$ cat config.mk
export PLATFORM = ihp-sg13g2
export DESIGN_NAME = fifo_stream_reader
export DESIGN_NICKNAME = d
export VERILOG_FILES = /design/src/rtl/fifo_stream_reader_pkg.sv /design/src/rtl/fifo_stream_reader_skid_buf.sv /design/src/rtl/fifo_stream_reader.sv
export SDC_FILE = /design/constraint.sdc
export NUM_CORES = 1
export LEC_CHECK = 0
export BUFFER_PORTS_ARGS = -buffer_cell sg13g2_buf_2
export CORE_MARGIN = 20
export CORE_UTILIZATION = 42
export DETAILED_ROUTE_END_ITERATION = 12
export GPL_ROUTABILITY_DRIVEN = 0
export PLACE_DENSITY_LB_ADDON = 0.3
export SETUP_SLACK_MARGIN = 0.3
export SLEW_MARGIN = 20
export SYNTH_ARGS = -nofsm -noshare
export SYNTH_HDL_FRONTEND = slang
export SYNTH_HIERARCHICAL = 1
export SYNTH_SLANG_ARGS = --single-unit
$ cat constraint.sdc
create_clock -name clk -period 2.65 [get_ports clk]
set_clock_uncertainty 0.2 [all_clocks]
set_input_delay 0.265 -clock clk [delete_from_list [all_inputs] [get_ports clk]]
set_output_delay 0.265 -clock clk [all_outputs]
set_load 0.01 [all_outputs]
$ cat src/rtl/fifo_stream_reader_pkg.sv
// Purpose: shared constants for the FIFO stream reader: FSM state codes and output buffer depth.
// Latency: n/a (constants only).
// Backpressure: n/a.
package fifo_stream_reader_pkg;

    localparam logic [1:0] ST_IDLE = 2'd0;
    localparam logic [1:0] ST_RUN  = 2'd1;
    localparam logic [1:0] ST_STOP = 2'd2;

    // Two entries cover one word sitting at the head plus one word in
    // flight from the FIFO's registered read port.
    localparam int BUF_DEPTH = 2;

endpackage

$ cat src/rtl/fifo_stream_reader_skid_buf.sv
// Purpose: 2-entry {last, data} buffer that decouples FIFO read latency from the stream consumer.
// Latency: a write at edge N is visible at the head after edge N (head valid the next cycle).
// Backpressure: head held stable until popped; writer must respect occ (no overflow check here).
//
// Ports:
//   clk, rst_n        clock, async active-low reset
//   wr, wr_last,      push strobe with its {last, data} payload
//   wr_data
//   rd                pop strobe (ignored when empty)
//   vld               buffer non-empty
//   rd_last, rd_data  head entry
//   occ               current occupancy 0..2
module stream_skid_buf
    import fifo_stream_reader_pkg::*;
#(
    parameter int DW = 8
) (
    input  logic          clk,
    input  logic          rst_n,
    input  logic          wr,
    input  logic          wr_last,
    input  logic [DW-1:0] wr_data,
    input  logic          rd,
    output logic          vld,
    output logic          rd_last,
    output logic [DW-1:0] rd_data,
    output logic [1:0]    occ
);

    logic [DW-1:0] d0, d1;
    logic          l0, l1;
    logic          rd_ok;

    assign rd_ok   = rd & vld;
    assign vld     = (occ != 2'd0);
    assign rd_data = d0;
    assign rd_last = l0;

    // Entry 0 is always the head; entry 1 only holds data when occ == 2.
    always_ff @(posedge clk or negedge rst_n) begin
        if (!rst_n) begin
            d0  <= '0;
            d1  <= '0;
            l0  <= 1'b0;
            l1  <= 1'b0;
            occ <= 2'd0;
        end else begin
            case ({wr, rd_ok})
                2'b10: begin
                    if (occ == 2'd0) begin
                        d0 <= wr_data;
                        l0 <= wr_last;
                    end else begin
                        d1 <= wr_data;
                        l1 <= wr_last;
                    end
                    occ <= occ + 2'd1;
                end
                2'b01: begin
                    d0  <= d1;
                    l0  <= l1;
                    occ <= occ - 2'd1;
                end
                2'b11: begin
                    // Occupancy unchanged; new word goes behind whatever remains.
                    if (occ == 2'd1) begin
                        d0 <= wr_data;
                        l0 <= wr_last;
                    end else if (occ == 2'(BUF_DEPTH)) begin
                        d0 <= d1;
                        l0 <= l1;
                        d1 <= wr_data;
                        l1 <= wr_last;
                    end
                end
                default: ;
            endcase
        end
    end

endmodule

$ cat src/rtl/fifo_stream_reader.sv
// Purpose: pops sync_fifo words and presents them as a valid/ready stream framed into PKT_LEN-word packets.
// Latency: first word valid 2 cycles after entering RUN; 1 word/cycle sustained thereafter.
// Backpressure: m_ready low holds m_data/m_last; reads stop once buffer plus in-flight would exceed 2.
//
// Ports:
//   clk, rst_n                 clock, async active-low reset
//   en                         run enable
//   fifo_empty, fifo_dataout   sync_fifo read side (data valid 1 cycle after fifo_rd)
//   fifo_rd                    FIFO pop strobe (combinational)
//   m_data, m_valid, m_last,   output stream
//   m_ready
//   busy                       high in RUN or STOP
//   pkt_done                   pulse the cycle after an accepted m_last
module fifo_stream_reader
    import fifo_stream_reader_pkg::*;
#(
    parameter int DW      = 8,
    parameter int PKT_LEN = 16,
    parameter int CW      = 8
) (
    input  logic          clk,
    input  logic          rst_n,
    input  logic          en,
    input  logic          fifo_empty,
    input  logic [DW-1:0] fifo_dataout,
    output logic          fifo_rd,
    output logic [DW-1:0] m_data,
    output logic          m_valid,
    output logic          m_last,
    input  logic          m_ready,
    output logic          busy,
    output logic          pkt_done
);

    logic [1:0]    state;
    logic [CW-1:0] cnt;
    logic          inflight;
    logic          inflight_last;
    logic [1:0]    occ;
    logic          pop;
    logic          issue_last;
    logic          issue_ok;
    logic [2:0]    committed;

    assign pop        = m_valid & m_ready;
    assign issue_last = (cnt == CW'(PKT_LEN - 1));

    // Slots already spoken for once this cycle's pop leaves the buffer.
    assign committed  = {1'b0, occ} + {2'b0, inflight} - {2'b0, pop};

    // STOP only finishes the packet in progress; a zero counter means it is done.
    assign issue_ok   = (state == ST_RUN) || ((state == ST_STOP) && (cnt != '0));
    assign fifo_rd    = issue_ok && !fifo_empty && (committed < 3'(BUF_DEPTH));
    assign busy       = (state == ST_RUN) || (state == ST_STOP);

    always_ff @(posedge clk or negedge rst_n) begin
        if (!rst_n) begin
            state <= ST_IDLE;
        end else begin
            case (state)
                ST_IDLE: if (en) state <= ST_RUN;
                ST_RUN: begin
                    if (!en) state <= (cnt != '0) ? ST_STOP : ST_IDLE;
                end
                ST_STOP: begin
                    if (en)
                        state <= ST_RUN;
                    else if ((cnt == '0) && (occ == 2'd0) && !inflight)
                        state <= ST_IDLE;
                end
                default: state <= ST_IDLE;
            endcase
        end
    end

    // Counter tracks issued words, so last is decided at issue time and
    // travels with the word through the in-flight tag.
    always_ff @(posedge clk or negedge rst_n) begin
        if (!rst_n) begin
            cnt           <= '0;
            inflight      <= 1'b0;
            inflight_last <= 1'b0;
            pkt_done      <= 1'b0;
        end else begin
            if (fifo_rd) cnt <= issue_last ? '0 : cnt + CW'(1);
            inflight      <= fifo_rd;
            inflight_last <= fifo_rd & issue_last;
            pkt_done      <= pop & m_last;
        end
    end

    stream_skid_buf #(.DW(DW)) u_buf (
        .clk     (clk),
        .rst_n   (rst_n),
        .wr      (inflight),
        .wr_last (inflight_last),
        .wr_data (fifo_dataout),
        .rd      (pop),
        .vld     (m_valid),
        .rd_last (m_last),
        .rd_data (m_data),
        .occ     (occ)
    );

endmodule

==> impl_results.md, run 1 <==
- Die ar.: 15100 um2
- Fillers: 385
- Global-route wire length before repair: a little over 7000 um
- Core Area: ~6600 um2
- Synthesis-to-finish area growth: 15.5%
- Tapcell count: 0
- Final Hold Vio Count: 0
- WL final: 4500 um
- Via count: roughly 1.1k
- Row count: 21
- Area share of xor/xnor cells in the synthesized design: 0.0452
- GRT Total Usage: 0.0438
- Lkg Pwr: roughly 0.22 uW
- DIE HEIGHT: 123 um
- Setup TNS: 0 ns
- DP Area: 3140 um2
- WP data required: 2.18 ns
- Unrepaired setup endpoints after global routing: false
- Maximum number of pins on one net before global-route repair: 9
- Seq/Total Area, Yosys: 0.559
- Largest family of logic cells by synthesized area: multiplexers
- IO Count: 26
- Die W: 123 um
- Max-fanout violation count: 0
- Routed Antenna Nets: 0
- Vias in the first global route: 1196
- Area contributors post-synth: dfrbpq_1 56%, mux2_1 18%, xnor2_1 3.5%, a21oi_1 2.5%, and2_1 1.6%
- Layout cell share with drive strength beyond 1: 0.208
- Initial DRC count: 33
- Tcrit/Tclk final: 0.642
- HPWL after DPL: 3540 um
- Setup slack after placement: 0.975 ns
- PwrDens: ~520 nW/um2
- Overall power: 1740 uW
- Worst setup SP type: flip-flop
- Antenna violations before repair: 0
- Synthesized Nets: 147
- Most used DFF post-synth: dfrbpq_1
- CTS tree: done
- Fin area: 3340 um2
- Final Util: 0.510
- Yosys top cell area share: 0.559
- Reg clk slew, reported paths: around 0.040 ns
- Post-Syn Area per Cell: approximately 22 um2
- Most frequent cells in the layout: 33 x dfrbpq_1, 28 x mux2_1, 25 x buf_2
- Clock tree buffer depth: 2
- Final #Nets: 191
- Clock Sink Count: 33
- Synth unique cells: 30
- Commonest non-fill, non-tap cell in the layout: dfrbpq_1
- Largest area contributor in the netlist: dfrbpq_1
- Starting density of the core: 0.441
- H-tree level count: 3
- Post-synthesis mux area share: 0.176
- Worst-Margin Slew: between 0.5 and 0.6 ns
- Fin. max-slew vios: 0
- Worst VDD drop: between 3 and 4 mV
- Worst Path Max Fanout: 8
- Root Buffer: buf_4
- Fmax: 588 MHz
- Cell Area, Synth: 2890 um2
- Total gr overflow: 0
- Port Buf Inserts: 25
- Vias per inst: 6.17
- CTS resizes: 0
- Crit path capture type: output port
- WL per Instance: around 25 um
- Max stage delay on crit path: 0.26 ns
- Setup CP Type: reg2out
- Worst-Skew Late Latency: 0.22 ns
- CP arrival: 1.24 ns
- Hold Crit Class: in2reg
- Num CTS Buffers: 9
- Mapped Cells: 134
- Drt pass-1 iters: 4
- Final setup fails: 0
- Status: finished clean
- Max stage delay cell, worst path: a221oi_1
- Worst Path Buf+Inv: 2
- Relative slew slack: 0.794
- DRC Markers: 0
- Critical path's top delay family: compound AO/OA/AOI/OAI gates
- Compound-Gate Fraction of Synth Area: 0.0652
- Final worst setup slack: 0.948 ns
- # diodes: 0
- CP Cell Sequence: or2_1 -> nand2_2 -> inv_2 -> a21oi_1 -> a221oi_1 -> buf_2
- Synth warn: 4
- Post-synthesis simple-gate area fraction: 0.122
- Max-capacitance violation count: 0
- Minimum clock period: about 1.7 ns
- #FFs+latches synth: 33
==> flip-flops by register name, summed over array words and instances, names as in the netlist <==
| signal | flops |
|---|---|
| cnt | 8 |
| inflight | 1 |
| inflight_last | 1 |
| pkt_done | 1 |
| state | 2 |
| u_buf/d1 | 8 |
| u_buf/l1 | 1 |
| u_buf/occ | 2 |
| u_buf/rd_data | 8 |
| u_buf/rd_last | 1 |
==> power breakdown <==
part | switching [uW] | internal, uW | total, uW
Sequential | 70.8 | 923 | 994
Clock | 122 | 132 | 254
Combinational | 225 | 270 | 495
Total | 417 | 1330 | 1740
==> worst reg2reg max path, stage by stage (launching register included) <==
cell      delay, ns
dfrbpq_1       0.23
buf_1          0.18
nor3_1         0.09
a221oi_1       0.46
nand4_1        0.25
xnor2_1        0.14
==> kinds of logic (layout without fill, tap and decap cells) <==
logic type / Yosys count / count (layout)
AO/OA/AOI/OAI: 18 / 18
XOR/XNOR: 9 / 9
buffers and inverters: 11 / 60
flip-flops: 33 / 33
multiplexers: 28 / 28
AND/OR/NAND/NOR: 35 / 35
==> cell usage after synthesis, drive strengths merged (4+ instances only) <==
cell / instances
o21ai: 4
xnor2: 7
nand4: 4
mux2: 28
inv: 6
a21oi: 8
nor2: 5
and2: 5
buf: 5
dfrbpq: 33
==> final timing paths <==
path / depth (start not counted) / end / slack [ns] / from
setup / recovery: 6 / fifo_rd / 0.95 / u_buf/occ[1]
hold / removal: 2 / u_buf/d1[2] / 0.04 / fifo_dataout[2]
setup reg to reg: 5 / cnt[7] / 0.97 / u_buf/occ[1]
hold reg to reg: 1 / pkt_done / 0.09 / u_buf/rd_last
max in group asynchronous: 4 / u_buf/rd_data[6] / 1.38 / rst_n
min in group asynchronous: 2 / cnt[7] / 0.38 / rst_n
==> final cells by class <==
cell class,count,area (um2),area share
Sequential cell,33,1620,0.484
Multi-Input combinational cell,90,1180,0.354
Timing Repair Buffer,38,339,0.102
Clock buffer,9,131,0.0391
Clock inverter,7,38.1,0.0114
Inverter,6,34.5,0.0103
==> layer usage <==
| metal | vias up | wire length (um) | track usage |
|---|---|---|---|
| Metal1 | 595 | - | - |
| Metal2 | 528 | 2500 | 0.112 |
| Metal3 | 6 | 1980 | 0.0683 |
| Metal4 | 0 | 27 | 0 |
| Metal5 | - | 0 | 0 |
==> timing repair <==
item,CTS,global route
hold endpoints to repair,2,1
hold buffers,1,1
setup buffers,0,0
==> metrics by stage <==
step	instances	hold WS, ns
5_1_grt	183	0.0216
2_1_floorplan	134	0.0666
3_5_place_dp	165	0.0837
3_3_place_gp	165	0.0801
6_report	183	0.0434
4_1_cts	182	0.0104
Note: power is estimated with default switching activity, not from simulation.
==> inputs of run 2 (changes only) <==
--- a/config.mk
+++ b/config.mk
@@ -5,6 +5,7 @@
 export SDC_FILE = /design/constraint.sdc
 export NUM_CORES = 1
 export LEC_CHECK = 0
+export ABC_AREA = 1
 export BUFFER_PORTS_ARGS = -buffer_cell sg13g2_buf_2
 export CORE_MARGIN = 20
 export CORE_UTILIZATION = 42
==> constraint.sdc (replaced) <==
create_clock -name clk -period 1.7 [get_ports clk]
set_clock_uncertainty 0.2 [all_clocks]
set_input_delay 0.17 -clock clk [delete_from_list [all_inputs] [get_ports clk]]
set_output_delay 0.17 -clock clk [all_outputs]
set_load 0.01 [all_outputs]
==> run 2 against run 1 <==
  * Register-to-register slack got worse by 0.59 ns
  * Largest cell class unchanged
  * Final area increased by 16%
  * Sequential cell count stayed put
  * Non-clock buffer count grew 18
  * Sequential share of layout area decreased by 6.7 points
  * Largest power group unchanged
  * Via count increased by 32%
  * Critical path depth increased by 4
  * Combinational power up 70%
  * Critical path type unchanged
==> impl_results.md, run 2 <==
- Status: finished clean (unchanged)
- Worst setup SP type: flip-flop (unchanged)
- HPWL after DPL: 3960 um (was 3540 um)
- Final #Nets: 288 (was 191)
- IO Count: 26 (unchanged)
- Crit path capture type: output port (unchanged)
- Hold Crit Class: reg2reg (was in2reg)
- Relative slew slack: 0.913 (was 0.794)
- GRT Total Usage: 0.0491 (was 0.0438)
- DRC Markers: 0 (unchanged)
- Seq/Total Area, Yosys: 0.505 (was 0.559)
- Most used DFF post-synth: dfrbpq_1 (unchanged)
- WP data required: 1.33 ns (was 2.18 ns)
- H-tree level count: 3 (unchanged)
- Max-capacitance violation count: 0 (unchanged)
- Vias per inst: 5.32 (was 6.17)
- Row count: 22 (was 21)
- Worst-Skew Late Latency: 0.22 ns (about the same)
- Drt pass-1 iters: 4 (unchanged)
- Largest area contributor in the netlist: dfrbpq_1 (unchanged)
- Setup TNS: 0 ns (unchanged)
- CTS tree: done (unchanged)
- CP arrival: 1.01 ns (was 1.24 ns)
- Max stage delay on crit path: 0.19 ns (was 0.26 ns)
- Max stage delay cell, worst path: dfrbpq_2 (was a221oi_1)
- Area contributors post-synth: dfrbpq_1 51%, nand2_1 19%, nand3_1 6.0%, mux2_1 5.1%, xnor2_1 2.3% (was dfrbpq_1 56%, mux2_1 18%, xnor2_1 3.5%, a21oi_1 2.5%, and2_1 1.6%)
- Tapcell count: 0 (unchanged)
- Antenna violations before repair: 0 (unchanged)
- Final Util: 0.538 (was 0.510)
- Yosys top cell area share: 0.505 (was 0.559)
- Synth warn: 4 (unchanged)
- #FFs+latches synth: 33 (unchanged)
- Worst Path Max Fanout: 6 (was 8)
- Final setup fails: 0 (unchanged)
- Fillers: 412 (was 385)
- Area share of xor/xnor cells in the synthesized design: 0.0317 (was 0.0452)
- Clock Sink Count: 33 (unchanged)
- Maximum number of pins on one net before global-route repair: 9 (unchanged)
- Starting density of the core: 0.443 (was 0.441)
- Lkg Pwr: 0.229 uW (was 0.216 uW)
- Reg clk slew, reported paths: 0.04 ns (about the same)
- Setup CP Type: reg2out (unchanged)
- Layout cell share with drive strength beyond 1: 0.207 (was 0.208)
- Vias in the first global route: 1482 (was 1196)
- Largest family of logic cells by synthesized area: simple AND/OR/NAND/NOR gates (was multiplexers)
- Cell Area, Synth: 3200 um2 (was 2890 um2)
- Post-Syn Area per Cell: 15.1 um2 (was 21.6 um2)
- Initial DRC count: 84 (was 33)
- Routed Antenna Nets: 0 (unchanged)
- Die ar.: 16200 um2 (was 15100 um2)
- PwrDens: 713 nW/um2 (was 522 nW/um2)
- Top-count cell post-synth: nand2_1 (was dfrbpq_1)
- Via count: 1490 (was 1129)
- Worst-Margin Slew: 0.218 ns (was 0.516 ns)
- R2R setup slack: 0.38 ns (was 0.97 ns)
- Critical path's top delay family: simple AND/OR/NAND/NOR gates (was compound AO/OA/AOI/OAI gates)
- Most used cell, CP: nand2_1
- Die W: 127 um (was 123 um)
- Fin. max-slew vios: 0 (unchanged)
- Most frequent cells in the layout: 85 x nand2_1, 31 x dfrbpq_1, 28 x buf_2 (was 33 x dfrbpq_1, 28 x mux2_1, 25 x buf_2)
- Unrepaired setup endpoints after global routing: true (was false)
- Core Area: 7220 um2 (was 6550 um2)
- CP Cell Sequence: nor2_2 -> inv_2 -> nand2_2 -> inv_4 -> nand2_1 -> nand2_1 -> nand2_1 -> nand2b_2 -> nor2_2 -> buf_2 (was or2_1 -> nand2_2 -> inv_2 -> a21oi_1 -> a221oi_1 -> buf_2)
- Port Buf Inserts: 25 (unchanged)
- Synthesized Nets: 225 (was 147)
- Final Hold Vio Count: 0 (unchanged)
- Mapped Cells: 212 (was 134)
- Post-synthesis mux area share: 0.0510 (was 0.176)
- Minimum clock period: 1.38 ns
- Clock tree buffer depth: 2 (unchanged)
- # diodes: 0 (unchanged)
- Root Buffer: buf_4 (unchanged)
- Worst Path Buf+Inv: 3 (was 2)
- Tcrit/Tclk final: 0.809
- Global-route wire length before repair: 8610 um (was 7210 um)
- Compound-Gate Fraction of Synth Area: 0.0198 (was 0.0652)
- Total gr overflow: 0 (unchanged)
- Max-fanout violation count: 0 (unchanged)
- Commonest non-fill, non-tap cell in the layout: nand2_1 (was dfrbpq_1)
- Synth unique cells: 22 (was 30)
- Num CTS Buffers: 9 (unchanged)
- Commonest cells post-synth: 85 x nand2_1, 33 x dfrbpq_1, 21 x nand3_1 (was 33 x dfrbpq_1, 28 x mux2_1, 8 x a21oi_1)
- WL final: 5550 um (was 4500 um)
- Fmax: 727 MHz
- Post-synthesis simple-gate area fraction: 0.351 (was 0.122)
- Worst VDD drop: 2.76 mV (was 3.63 mV)
- DIE HEIGHT: 127 um (was 123 um)
- WL per Instance: 19.8 um (was 24.6 um)
- Synthesis-to-finish area growth: 21.5% (was 15.5%)
==> run 2: where the power goes <==
group	total, uW	switching, uW	internal, uW
sequential	1530	103	1430
clock	400	194	206
combinational	843	455	388
==> run 2: worst register-to-register path, stage by stage, from the launching register on <==
cell	delay, ns
dfrbpq_2	0.19
nor2_2	0.04
inv_2	0.04
nand2_2	0.06
inv_4	0.04
buf_1	0.07
a21oi_1	0.06
nand2_1	0.07
buf_1	0.22
mux2_1	0.21
==> run 2: logic make-up (layout without fill, tap and decap cells) <==
| group | count (synthesis) | count (layout) |
|---|---|---|
| and+or+nand+nor | 137 | 137 |
| DFF | 33 | 33 |
| buffers and inverters | 19 | 87 |
| muxes | 9 | 9 |
| AOI/OAI and AO/OA | 7 | 7 |
| xor gates and xnor gates | 7 | 7 |
==> run 2: per-layer routing <==
metal	global-route usage	share of wire	vias up	wire, um
Metal1	-	-	829	-
Metal2	0.135	0.58	653	3230
Metal3	0.0698	0.41	8	2270
Metal4	0	0.0099	0	55
Metal5	0	0	-	0
==> run 2: worst paths after layout <==
path / endpoint / depth (start not counted) / startpoint
max: fifo_rd / 10 / u_buf/occ[0]
min: pkt_done / 1 / u_buf/rd_last
max reg2reg: u_buf/d1[7] / 9 / u_buf/occ[0]
min reg2reg: pkt_done / 1 / u_buf/rd_last
max in group asynchronous: u_buf/l1 / 4 / rst_n
min in group asynchronous: u_buf/rd_data[2] / 2 / rst_n
==> run 2: metrics by stage <==
| stage | hold slack [ns] | total power [uW] | worst slack, ns | cell area [um2] | cells |
|---|---|---|---|---|---|
| 6_report | 0.0919 | 2770 | 0.325 | 3890 | 280 |
| 5_1_grt | 0.106 | 2930 | 0.224 | 3890 | 280 |
| 4_1_cts | 0.0941 | 2780 | 0.313 | 3870 | 278 |
| 3_5_place_dp | 0.0849 | 2330 | 0.201 | 3480 | 246 |
| 3_3_place_gp | 0.0870 | 2320 | 0.255 | 3480 | 246 |
| 2_1_floorplan | 0.0670 | 2090 | 0.360 | 3200 | 212 |
==> run 2: final cells by class <==
type	instances	area (um2)	area share
inverter	15	90.7	0.0233
timing repair buffer	56	557	0.143
clock buffer	9	131	0.0336
sequential	33	1620	0.417
clock inverter	7	38.1	0.00979
multi-input combinational	160	1450	0.374
==> run 2: what timing repair did <==
action	in CTS	in global routing
setup endpoints to repair	26	15
pin swaps	3	4
hold endpoints to repair	17	0
hold buffers	11	0
gates resized for setup	3	2
setup buffers	5	2
